--- src/rtl/bus_share_arbiter.sv ---
`default_nettype none
// ============================================================================
// bus_share_arbiter : two-requester round-robin owner of the 16-bit mux E/S
// Rev 1.0
// ============================================================================
module bus_share_arbiter #(
  parameter int MAX_BURST = 4,
  parameter int CW        = 4
) (
  input  logic          clk,
  input  logic          rst_n,
  input  logic          req0,
  input  logic          req1,
  input  logic          lock0,
  input  logic          lock1,
  output logic          gnt0,
  output logic          gnt1,
  output logic          mux_e,
  output logic          mux_s,
  output logic [CW-1:0] burst_cnt
);

  typedef enum logic [1:0] {
    IDLE = 2'd0,
    OWN0 = 2'd1,
    OWN1 = 2'd2
  } state_t;

  localparam logic [CW-1:0] C_MAX = CW'(MAX_BURST);

  state_t        state;
  state_t        state_nxt;
  state_t        other;
  logic          prio;
  logic          prio_nxt;
  logic [CW-1:0] cnt_nxt;
  logic          req_me;
  logic          req_other;
  logic          lock_me;
  logic          at_max;

  always_comb begin
    state_nxt = state;
    prio_nxt  = prio;
    cnt_nxt   = burst_cnt;
    other     = (state == OWN1) ? OWN0 : OWN1;
    req_me    = (state == OWN1) ? req1  : req0;
    req_other = (state == OWN1) ? req0  : req1;
    lock_me   = (state == OWN1) ? lock1 : lock0;
    at_max    = (burst_cnt >= C_MAX);

    case (state)
      IDLE: begin
        // prio=1 means requester 1 wins a tie
        if (req0 && (!req1 || !prio)) state_nxt = OWN0;
        else if (req1)                state_nxt = OWN1;
      end
      OWN0, OWN1: begin
        if (!req_me)                                state_nxt = req_other ? other : IDLE;
        else if (req_other && at_max && !lock_me)   state_nxt = other;
      end
      default: state_nxt = IDLE;
    endcase

    if (state_nxt == IDLE) begin
      cnt_nxt = '0;
    end else if (state_nxt != state) begin
      cnt_nxt  = CW'(1);
      prio_nxt = (state_nxt == OWN0);
    end else begin
      cnt_nxt = at_max ? C_MAX : burst_cnt + CW'(1);
    end
  end

  always_ff @(posedge clk or negedge rst_n) begin
    if (!rst_n) begin
      state     <= IDLE;
      prio      <= 1'b0;
      burst_cnt <= '0;
      gnt0      <= 1'b0;
      gnt1      <= 1'b0;
      mux_e     <= 1'b0;
      mux_s     <= 1'b0;
    end else begin
      state     <= state_nxt;
      prio      <= prio_nxt;
      burst_cnt <= cnt_nxt;
      gnt0      <= (state_nxt == OWN0);
      gnt1      <= (state_nxt == OWN1);
      mux_e     <= (state_nxt != IDLE);
      mux_s     <= (state_nxt == OWN1);
    end
  end

endmodule
`default_nettype wire

--- config.mk ---
export PLATFORM = ihp-sg13g2
export DESIGN_NAME = bus_share_arbiter
export DESIGN_NICKNAME = d
export VERILOG_FILES = /design/src/rtl/bus_share_arbiter.sv
export SDC_FILE = /design/constraint.sdc
export NUM_CORES = 1
export LEC_CHECK = 0
export ABC_AREA = 1
export ABC_CLOCK_PERIOD_IN_PS = 2400
export BUFFER_PORTS_ARGS = -buffer_cell sg13g2_buf_1
export CAP_MARGIN = 10
export CELL_PAD_IN_SITES_DETAIL_PLACEMENT = 2
export CELL_PAD_IN_SITES_GLOBAL_PLACEMENT = 2
export CORE_AREA = 25 25 88 91
export CTS_CLUSTER_SIZE = 8
export DETAILED_ROUTE_END_ITERATION = 16
export DIE_AREA = 0 0 113 116
export GPL_TIMING_DRIVEN = 0
export PLACE_DENSITY = 0.65
export SETUP_SLACK_MARGIN = 0.15
export SLEW_MARGIN = 0
export SYNTH_ARGS = -nofsm -noshare
export SYNTH_HDL_FRONTEND = slang
export SYNTH_SLANG_ARGS = --single-unit
--- constraint.sdc ---
create_clock -name clk -period 2.4 [get_ports clk]
set_input_delay 0.48 -clock clk [delete_from_list [all_inputs] [get_ports clk]]
set_output_delay 0.48 -clock clk [all_outputs]
set_load 0.005 [all_outputs]
==> metrics.md, run 1 <==
| Metric | Value |
|---|---|
| Vias/cell | 5.08 |
| Register area share after synthesis | 42.3% |
| Final Max Slew Viols | 0 |
| Final ANT Viol Nets | 0 |
| Reg2reg path depth | 13 |
| Global-route wire length before repair | 2.93 mm |
| Flops & latches, synth | 7 |
| Port bufs | 12 |
| Cell Area, Synth | 811 um2 |
| Setup Skew | 0.00100 ns |
| PD cells | 525 nW/um2 |
| Wire length on Metal2 | 1.17 mm |
| Critical-path cell with the highest stage delay | nand3_1 |
| Initial antenna violation count | 0 |
| Avg Cell Area, Syn | 13.1 um2 |
| Worst-Margin Slew | 0.198 ns |
| Syn nets | 68 |
| Largest family of logic cells by synthesized area | simple AND/OR/NAND/NOR gates |
| Synth top cells by count | nand2_1 (17), dfrbpq_1 (7), inv_1 (7) |
| Final period utilization | 60.6% |
| WHS Path Cells | 2 |
| Minimum clock period | 1.46 ns |
| GRT Residual Overflow | 0 |
| Critical path arrival | 1.46 ns |
| Gates resized, CTS repair | 0 |
| Leak Pwr | 193 nW |
| Placer congestion estimate | 0.459 |
| Outcome | complete, no violations |
| Worst-skew pair later-pin latency | 0.14 ns |
| CTS Sinks | 7 |
| Worst hold path class | register to register |
| Post-synthesis xor/xnor area fraction | 1.79% |
| Hpwl dp | 1.61 mm |
| Final hold vios | 0 |
| Starting Density | 20.2% |
| CP max stage delay | 0.18 ns |
| Vias in the first global route | 456 |
| Final setup margin | 0.945 ns |
| I/O pins | 14 |
| Fmax | 687 MHz |
| Compound-cell area share of the yosys netlist | 6.26% |
| Total die area | 13100 um2 |
| Top cell type's share of synthesized area | 42.3% |
| CTS tree | done |
| Worst slack, placed | 0.780 ns |
| Postcts setup bufs | 0 |
| Most area-hungry cell type in the Yosys netlist | dfrbpq_1 |
| Total track usage | 2.02% |
| Crit-path leading delay family | simple AND/OR/NAND/NOR gates |
| Via count | 401 |
| Library cells used by synthesis | 18 |
| Rel. slew slack | 92.1% |
| Buf+Inv Stages, Crit Path | 1 |
| Diodes inserted | 0 |
| Hold WS | 0.311 ns |
| Largest net degree at the start of global routing | 9 |
| Final setup vio count | 0 |
| Area delta synth->final | 15.7% |
| Root Driver | buf_2 |
| Share of cells above drive strength 1 | 15.2% |
| Synth Instances | 62 |
| Crit-path cells | buf_1 > nand3_1 > nor2_1 > nand2_1 > nand2_1 > nand2_1 > nand2_1 > nand2_2 > nand2_2 > nand2_2 > nand2_2 > nand3_1 > nor3_1 |
| Detailed Route WL | 1.80 mm |
| Post-Route Setup TNS | 0 ns |
| CP max FO | 4 |
| Die W | 113 um |
| Most used DFF post-synth | dfrbpq_1 |
| Peak supply drop | 3.73 mV |
| Well-Tap Cells | 0 |
| Nets | 86 |
| Crit. path cell count | 13 |
| CP endpoint kind | register |
| Synth area leaders | dfrbpq_1 (42%), nand2_1 (15%), nand2_2 (8.1%) |
| RSZ-0062 raised after global routing | no |
| Routed wl Metal4 | 0 um |
| Cts bufs inserted | 3 |
| Most frequent cell after synthesis | nand2_1 |
| WL per Instance | 22.8 um |
| Row cnt | 17 |
| Crit path kind | input pin to register |
| Proportion of synthesized area in mux cells | 0% |
| Simple-gate share of the synthesized area | 40.9% |
| Max-fanout violation count | 0 |
| DRC violations left | 0 |
| Iter 0 DRT Violations | 11 |
| H-Tree Depth | 1 |
| Worst Path Required | 2.41 ns |
| Clock transition at path regs | 0.04 ns |
| Crit start category | input pin |
| Core Box Area | 4010 um2 |
| Metal3 WL post-DR | 628 um |
| Die Height | 116 um |
| Total iterations of the first detailed-routing run | 2 |
| Synth Warn # | 1 |
| Max_cap viols | 0 |
| Clk buf depth | 2 |
| Hold buffers post-CTS | 0 |
sequential cells by signal (all words and copies together) (netlist names):
name and cells:
burst_cnt 3, mux_e 1, mux_s 1, prio 1, state 1
worst reg2reg max path: cells and delay by family (launching register included):
| kind | cells | stage delay [ns] |
|---|---|---|
| buffers and inverters | 2 | 0.21 |
| AOI/OAI and AO/OA | 1 | 0.07 |
| DFF | 1 | 0.20 |
| and+or+nand+nor | 10 | 0.84 |
layout by cell type, fill, tap and decap left out, drive strengths merged, types with 2 or more instances in the layout:
cell,instances
nand3,6
o21ai,2
a21oi,3
nor2,3
dfrbpq,7
inv,9
buf,18
nor3,2
nand2,23
nand3b,2
cells by family after synthesis:
kind of cell    after synthesis
other cells                   1
simple gates                 38
flops                         7
buf+inv                      10
compound gates                5
xor+xnor                      1
worst paths after layout:
path	from	end	slack, ns
max in group asynchronous	rst_n	burst_cnt[2]	1.72
worst min-delay path	prio	prio	0.31
worst min register to register	prio	prio	0.31
worst max register to register	mux_s	burst_cnt[1]	0.94
worst max-delay path	req0	burst_cnt[1]	0.94
min in group asynchronous	rst_n	burst_cnt[1]	0.66
metal layers:
layer	up-vias	track usage [%]	part of all wire, %
Metal2	170	5.77	65
Metal5	-	0	0
Metal3	0	2.63	35
Metal1	231	-	-
Metal4	0	0	0
final cells by class:
class,instances,area (um2)
inverters,8,49.0
clock inverters,1,5.44
fillers,301,3070
repair buffers,13,94.3
tie cells,1,7.26
flip-flops and latches,7,343
multi-input cells,44,397
clock buffers,3,27.2
plain buffers,2,14.5
report_power, final:
group / internal [mW] / switching [mW] / total [mW]
registers: 0.221 / 0.0214 / 0.243
clock network: 0.0258 / 0.0240 / 0.0500
logic: 0.0748 / 0.125 / 0.200
metrics by stage:
| step | cells | util [%] | power [mW] | instance area [um2] |
|---|---|---|---|---|
| 3_5_place_dp | 75 | 22.6 | 0.450 | 905 |
| 3_3_place_gp | 74 | 22.4 | 0.439 | 898 |
| 5_1_grt | 79 | 23.4 | 0.536 | 938 |
| 4_1_cts | 79 | 23.4 | 0.500 | 938 |
| 2_1_floorplan | 62 | - | 0.377 | 811 |
| 6_report | 79 | 23.4 | 0.493 | 938 |
No activity file was read; power rests on OpenSTA's default activity.
==> run 2: changes to the inputs <==
Settings changed: ABC_CLOCK_PERIOD_IN_PS 2400 to 1200, PLACE_DENSITY 0.65 to 0.67.
Clock period 2.4 ns to 1.2 ns, I/O delays scaled along.
==> metrics.md, run 2 (same netlist as run 1, synthesis figures left out) <==
| Metric | Value |
|---|---|
| Outcome | complete, but fails checks |
| Failing checks | negative setup slack |
| Clock transition at path regs | 0.05 ns |
| Die W | 113 um |
| Reg with most FFs | burst_cnt |
| Hold Crit Start | prio |
| Largest net degree at the start of global routing | 8 |
| Most common cell after layout, fill and taps aside | buf_1 |
| Net Sw Frac | 35.0% |
| Final ANT Viol Nets | 0 |
| Fmax | 797 MHz |
| R2r setup slk | -0.05 ns |
| Reg2reg path depth | 13 |
| Port bufs | 12 |
| Peak supply drop | 4.63 mV |
| Combinational Power Share | 52.2% |
| Final Max Slew Viols | 0 |
| Wire length on Metal2 | 1.40 mm |
| Vias/cell | 4.85 |
| Internal power | 800 uW |
| Total track usage | 2.36% |
| Post-layout util | 28.6% |
| Crit start category | register |
| CTS Sinks | 7 |
| Max_cap viols | 0 |
| WL per Instance | 22.4 um |
| Worst Hold Endpoint | prio |
| Worst-skew pair later-pin latency | 0.15 ns |
| Worst Path Required | 1.22 ns |
| CP max FO | 5 |
| DRC violations left | 0 |
| Hpwl dp | 1.63 mm |
| Share of cells above drive strength 1 | 34.0% |
| Rel. slew slack | 92.1% |
| Minimum clock period | 1.25 ns |
| Worst Setup SP | mux_s |
| Starting Density | 20.2% |
| Die Height | 116 um |
| Setup Skew | 0.00420 ns |
| DR top layer | Metal3 |
| Clk buf depth | 2 |
| PD cells | 1070 nW/um2 |
| CTS tree | done |
| WHS Path Cells | 2 |
| Critical path arrival | 1.28 ns |
| Initial antenna violation count | 0 |
| Detailed Route WL | 2.11 mm |
| CP endpoint kind | register |
| Core Box Area | 4010 um2 |
| Root Driver | buf_2 |
| Placer congestion estimate | 0.456 |
| Area delta synth->final | 41.6% |
| Total iterations of the first detailed-routing run | 2 |
| Final setup margin | -0.0540 ns |
| Crit path kind | register to register |
| R2r endpoint | burst_cnt[1] |
| Via count | 456 |
| P_sw | 432 uW |
| Well-Tap Cells | 0 |
| Worst-Margin Slew | 0.197 ns |
| Reg-to-Reg Start | mux_s |
| RSZ-0062 raised after global routing | yes |
| Vias in the first global route | 513 |
| Metal3 WL post-DR | 708 um |
| Row cnt | 17 |
| Max reg flops | 3 |
| Leak Pwr | 180 nW |
| Nets | 101 |
| GRT Residual Overflow | 0 |
| Clk pwr share | 8.4% |
| Global-route wire length before repair | 3.34 mm |
| Cts bufs inserted | 3 |
| Most frequent cells in the layout | buf_1 (26), nand2_2 (16), inv_1 (7), nand2_1 (7), nand3_1 (6) |
| Worst hold path class | register to register |
| Final period utilization | 105% |
| Total die area | 13100 um2 |
| I/O pins | 14 |
| Iter 0 DRT Violations | 25 |
| Routed wl Metal4 | 0 um |
| Diodes inserted | 0 |
| Worst slack, placed | -0.294 ns |
| Flop pwr share | 39.4% |
| Max-fanout violation count | 0 |
| Final setup vio count | 4 |
| Final hold vios | 0 |
| H-Tree Depth | 1 |
run 2: area by class of cell:
cell class | instances | area [um2]
tie cells | 1 | 7.26
multi-input cells | 44 | 452
repair buffers | 28 | 245
fillers | 307 | 2860
clock inverters | 1 | 5.44
plain buffers | 2 | 14.5
inverters | 8 | 50.8
flip-flops and latches | 7 | 347
clock buffers | 3 | 27.2
run 2: per-stage QoR:
step	hold WS (ns)	TNS [ns]	cells	power, mW	instance area, um2
floorplan	0.271	0	62	0.760	815
global route	0.345	-0.695	94	1.33	1150
detailed placement	0.305	-1.17	75	0.906	909
CTS	0.321	-0.118	92	1.20	1120
global placement	0.304	-0.570	74	0.883	902
finish	0.320	-0.193	94	1.23	1150
run 2: worst max-delay path by stage:
stage                               to  slack [ns]  depth (start not counted)
final                     burst_cnt[1]       -0.05                         13
after floorplan           burst_cnt[1]        0.13                         12
after global placement    burst_cnt[1]       -0.15                         13
after global routing      burst_cnt[0]       -0.16                         15
after detailed placement  burst_cnt[1]       -0.29                         13
after CTS                 burst_cnt[1]       -0.03                         13
run 2: power by group through the flow:
stage / combinational [mW] / clock [mW] / sequential, mW
after floorplan: 0.261 / 0 / 0.499
after global placement: 0.369 / 0 / 0.514
after detailed placement: 0.409 / 0 / 0.497
after CTS: 0.613 / 0.105 / 0.486
after global routing: 0.724 / 0.118 / 0.492
final: 0.643 / 0.104 / 0.485
run 2: routing by layer:
layer   vias up  track usage, %
Metal3        0            3.22
Metal2      193            6.54
Metal1      263               -
Metal5        -               0
Metal4        0               0
run 2: critical path, cell delays in order (launching register included):
cell and delay (ns):
dfrbpq_2 0.20, buf_8 0.07, nand2_2 0.09, o21ai_1 0.14
nand2_1 0.08, inv_1 0.05, nand2_2 0.05, nand2_2 0.04
nand2_2 0.06, buf_1 0.09, nand2_2 0.05, nor2_2 0.05
buf_1 0.08, nor3_2 0.09
run 2: timing repair:
action                     in CTS  in global routing
hold buffers                    0                  0
resized for setup              14                  5
setup buffers                  13                  2
pin swaps                       7                  6
setup endpoints to repair       7                  8
==> run 3: changes to the inputs <==
Settings changed: ABC_CLOCK_PERIOD_IN_PS 1200 to 1150.
Clock period 1.2 ns to 1.15 ns, I/O delays scaled along.
==> metrics.md, run 3 (same netlist as run 1, synthesis figures left out) <==
| Metric | Value |
|---|---|
| Outcome | complete, but fails checks |
| Failing checks | negative setup slack |
| Cts bufs inserted | 3 |
| CTS Sinks | 7 |
| Row cnt | 17 |
| Final setup margin | -0.113 ns |
| Placed Instances | 75 |
| Via count | 476 |
| Worst Path Required | 1.18 ns |
| Worst-skew pair later-pin latency | 0.15 ns |
| WL per Instance | 24.7 um |
| Rel. slew slack | 92.2% |
| PD cells | 1150 nW/um2 |
| Diodes inserted | 0 |
| Vias in the first global route | 510 |
| I/O pins | 14 |
| Max_cap viols | 0 |
| Max-fanout violation count | 0 |
| Crit path kind | register to register |
| DRC violations left | 0 |
| Largest net degree at the start of global routing | 8 |
| Final period utilization | 110% |
| Hpwl dp | 1.61 mm |
| Vias/cell | 5.23 |
| Core Box Area | 4010 um2 |
| Global-route wire length before repair | 3.30 mm |
| Starting Density | 20.2% |
| Final hold vios | 0 |
| Area delta synth->final | 40.9% |
| Port bufs | 12 |
| Total iterations of the first detailed-routing run | 4 |
| Reg with most FFs | burst_cnt |
| Nets | 98 |
| CP max FO | 5 |
| Most frequent cells in the layout | buf_1 (20), nand2_2 (16), inv_1 (7), nand2_1 (7) |
| Minimum clock period | 1.26 ns |
| Total power | 1.31 mW |
| Peak supply drop | 12.3 mV |
| Well-Tap Cells | 0 |
| Most common cell after layout, fill and taps aside | buf_1 |
| Die W | 113 um |
| Post-Layout Inst Area | 1140 um2 |
| GRT Residual Overflow | 0 |
| Share of cells above drive strength 1 | 37.4% |
| Finished Layout Cells | 91 |
| Root Driver | buf_2 |
| Detailed Route WL | 2.25 mm |
| Fmax | 792 MHz |
| RSZ-0062 raised after global routing | yes |
| Setup Skew | 0.00157 ns |
| Final ANT Viol Nets | 0 |
| Final setup vio count | 5 |
| Leak Pwr | 180 nW |
| Iter 0 DRT Violations | 18 |
| Die Height | 116 um |
| Total track usage | 2.27% |
| Critical path arrival | 1.30 ns |
| Max reg flops | 3 |
| H-Tree Depth | 1 |
| CP endpoint kind | register |
| DP Area | 909 um2 |
| Total die area | 13100 um2 |
| Clock transition at path regs | 0.04 ns |
| CTS tree | done |
| Post-Route Setup TNS | -0.453 ns |
| Worst hold path class | register to register |
| Final Max Slew Viols | 0 |
| Placer congestion estimate | 0.464 |
| Initial antenna violation count | 0 |
| Clk buf depth | 2 |
| Worst-Margin Slew | 0.196 ns |
| Crit start category | register |
[run 3: per-layer routing]
metal	GRT usage, %	vias to the layer above	wire length [um]
Metal2	6.54	217	1500
Metal3	2.91	2	740
Metal4	0	0	4
Metal5	0	-	0
Metal1	-	257	-
[run 3: cell type report]
type,instances,area (um2)
Buffer,2,14.5
Clock buffer,3,27.2
Tie cell,1,7.26
Inverter,8,50.8
Multi-Input combinational cell,44,448
Fill cell,306,2870
Timing Repair Buffer,25,243
Sequential cell,7,347
Clock inverter,1,5.44
[run 3: power breakdown]
part | internal [mW] | switching (mW) | total, mW
combinational | 0.326 | 0.372 | 0.698
sequential | 0.467 | 0.0375 | 0.504
clock | 0.0540 | 0.0543 | 0.108
total | 0.847 | 0.463 | 1.31
[run 3: metrics by stage]
| stage | worst slack (ns) | hold WS, ns | util [%] |
|---|---|---|---|
| after global routing | -0.248 | 0.343 | 28.5 |
| after detailed placement | -0.324 | 0.304 | 22.7 |
| final | -0.113 | 0.326 | 28.5 |
| after floorplan | 0.0787 | 0.271 | - |
| after CTS | -0.0961 | 0.320 | 26.7 |
| after global placement | -0.169 | 0.301 | 22.5 |
[run 3: repair_timing]
| action | 4_1_cts | 5_1_grt |
|---|---|---|
| hold buffers | 0 | 0 |
| resized for setup | 12 | 11 |
| pin swaps | 10 | 10 |
| setup endpoints to repair | 7 | 8 |
| setup buffers | 8 | 4 |
[run 3: path summary, 6_finish.rpt]
check | startpoint | to | cells past startpoint | slack [ns]
min in group asynchronous | rst_n | burst_cnt[1] | 1 | 0.41
worst max register to register | mux_s | prio | 14 | -0.11
worst min-delay path | prio | prio | 2 | 0.33
max in group asynchronous | rst_n | prio | 1 | 0.72
worst min register to register | prio | prio | 2 | 0.33
worst max-delay path | mux_s | prio | 14 | -0.11
[run 3: critical path: stages (launching register included)]
cell      delay [ns]
dfrbpq_2        0.19
buf_8           0.07
nand2_2         0.06
nand4_1         0.15
nand2_1         0.07
inv_1           0.04
nand2_2         0.03
nand2_2         0.06
nand2_2         0.05
nand3_1         0.11
nand2_1         0.06
nand3_1         0.08
buf_4           0.10
nand2_2         0.03
nand2_1         0.04
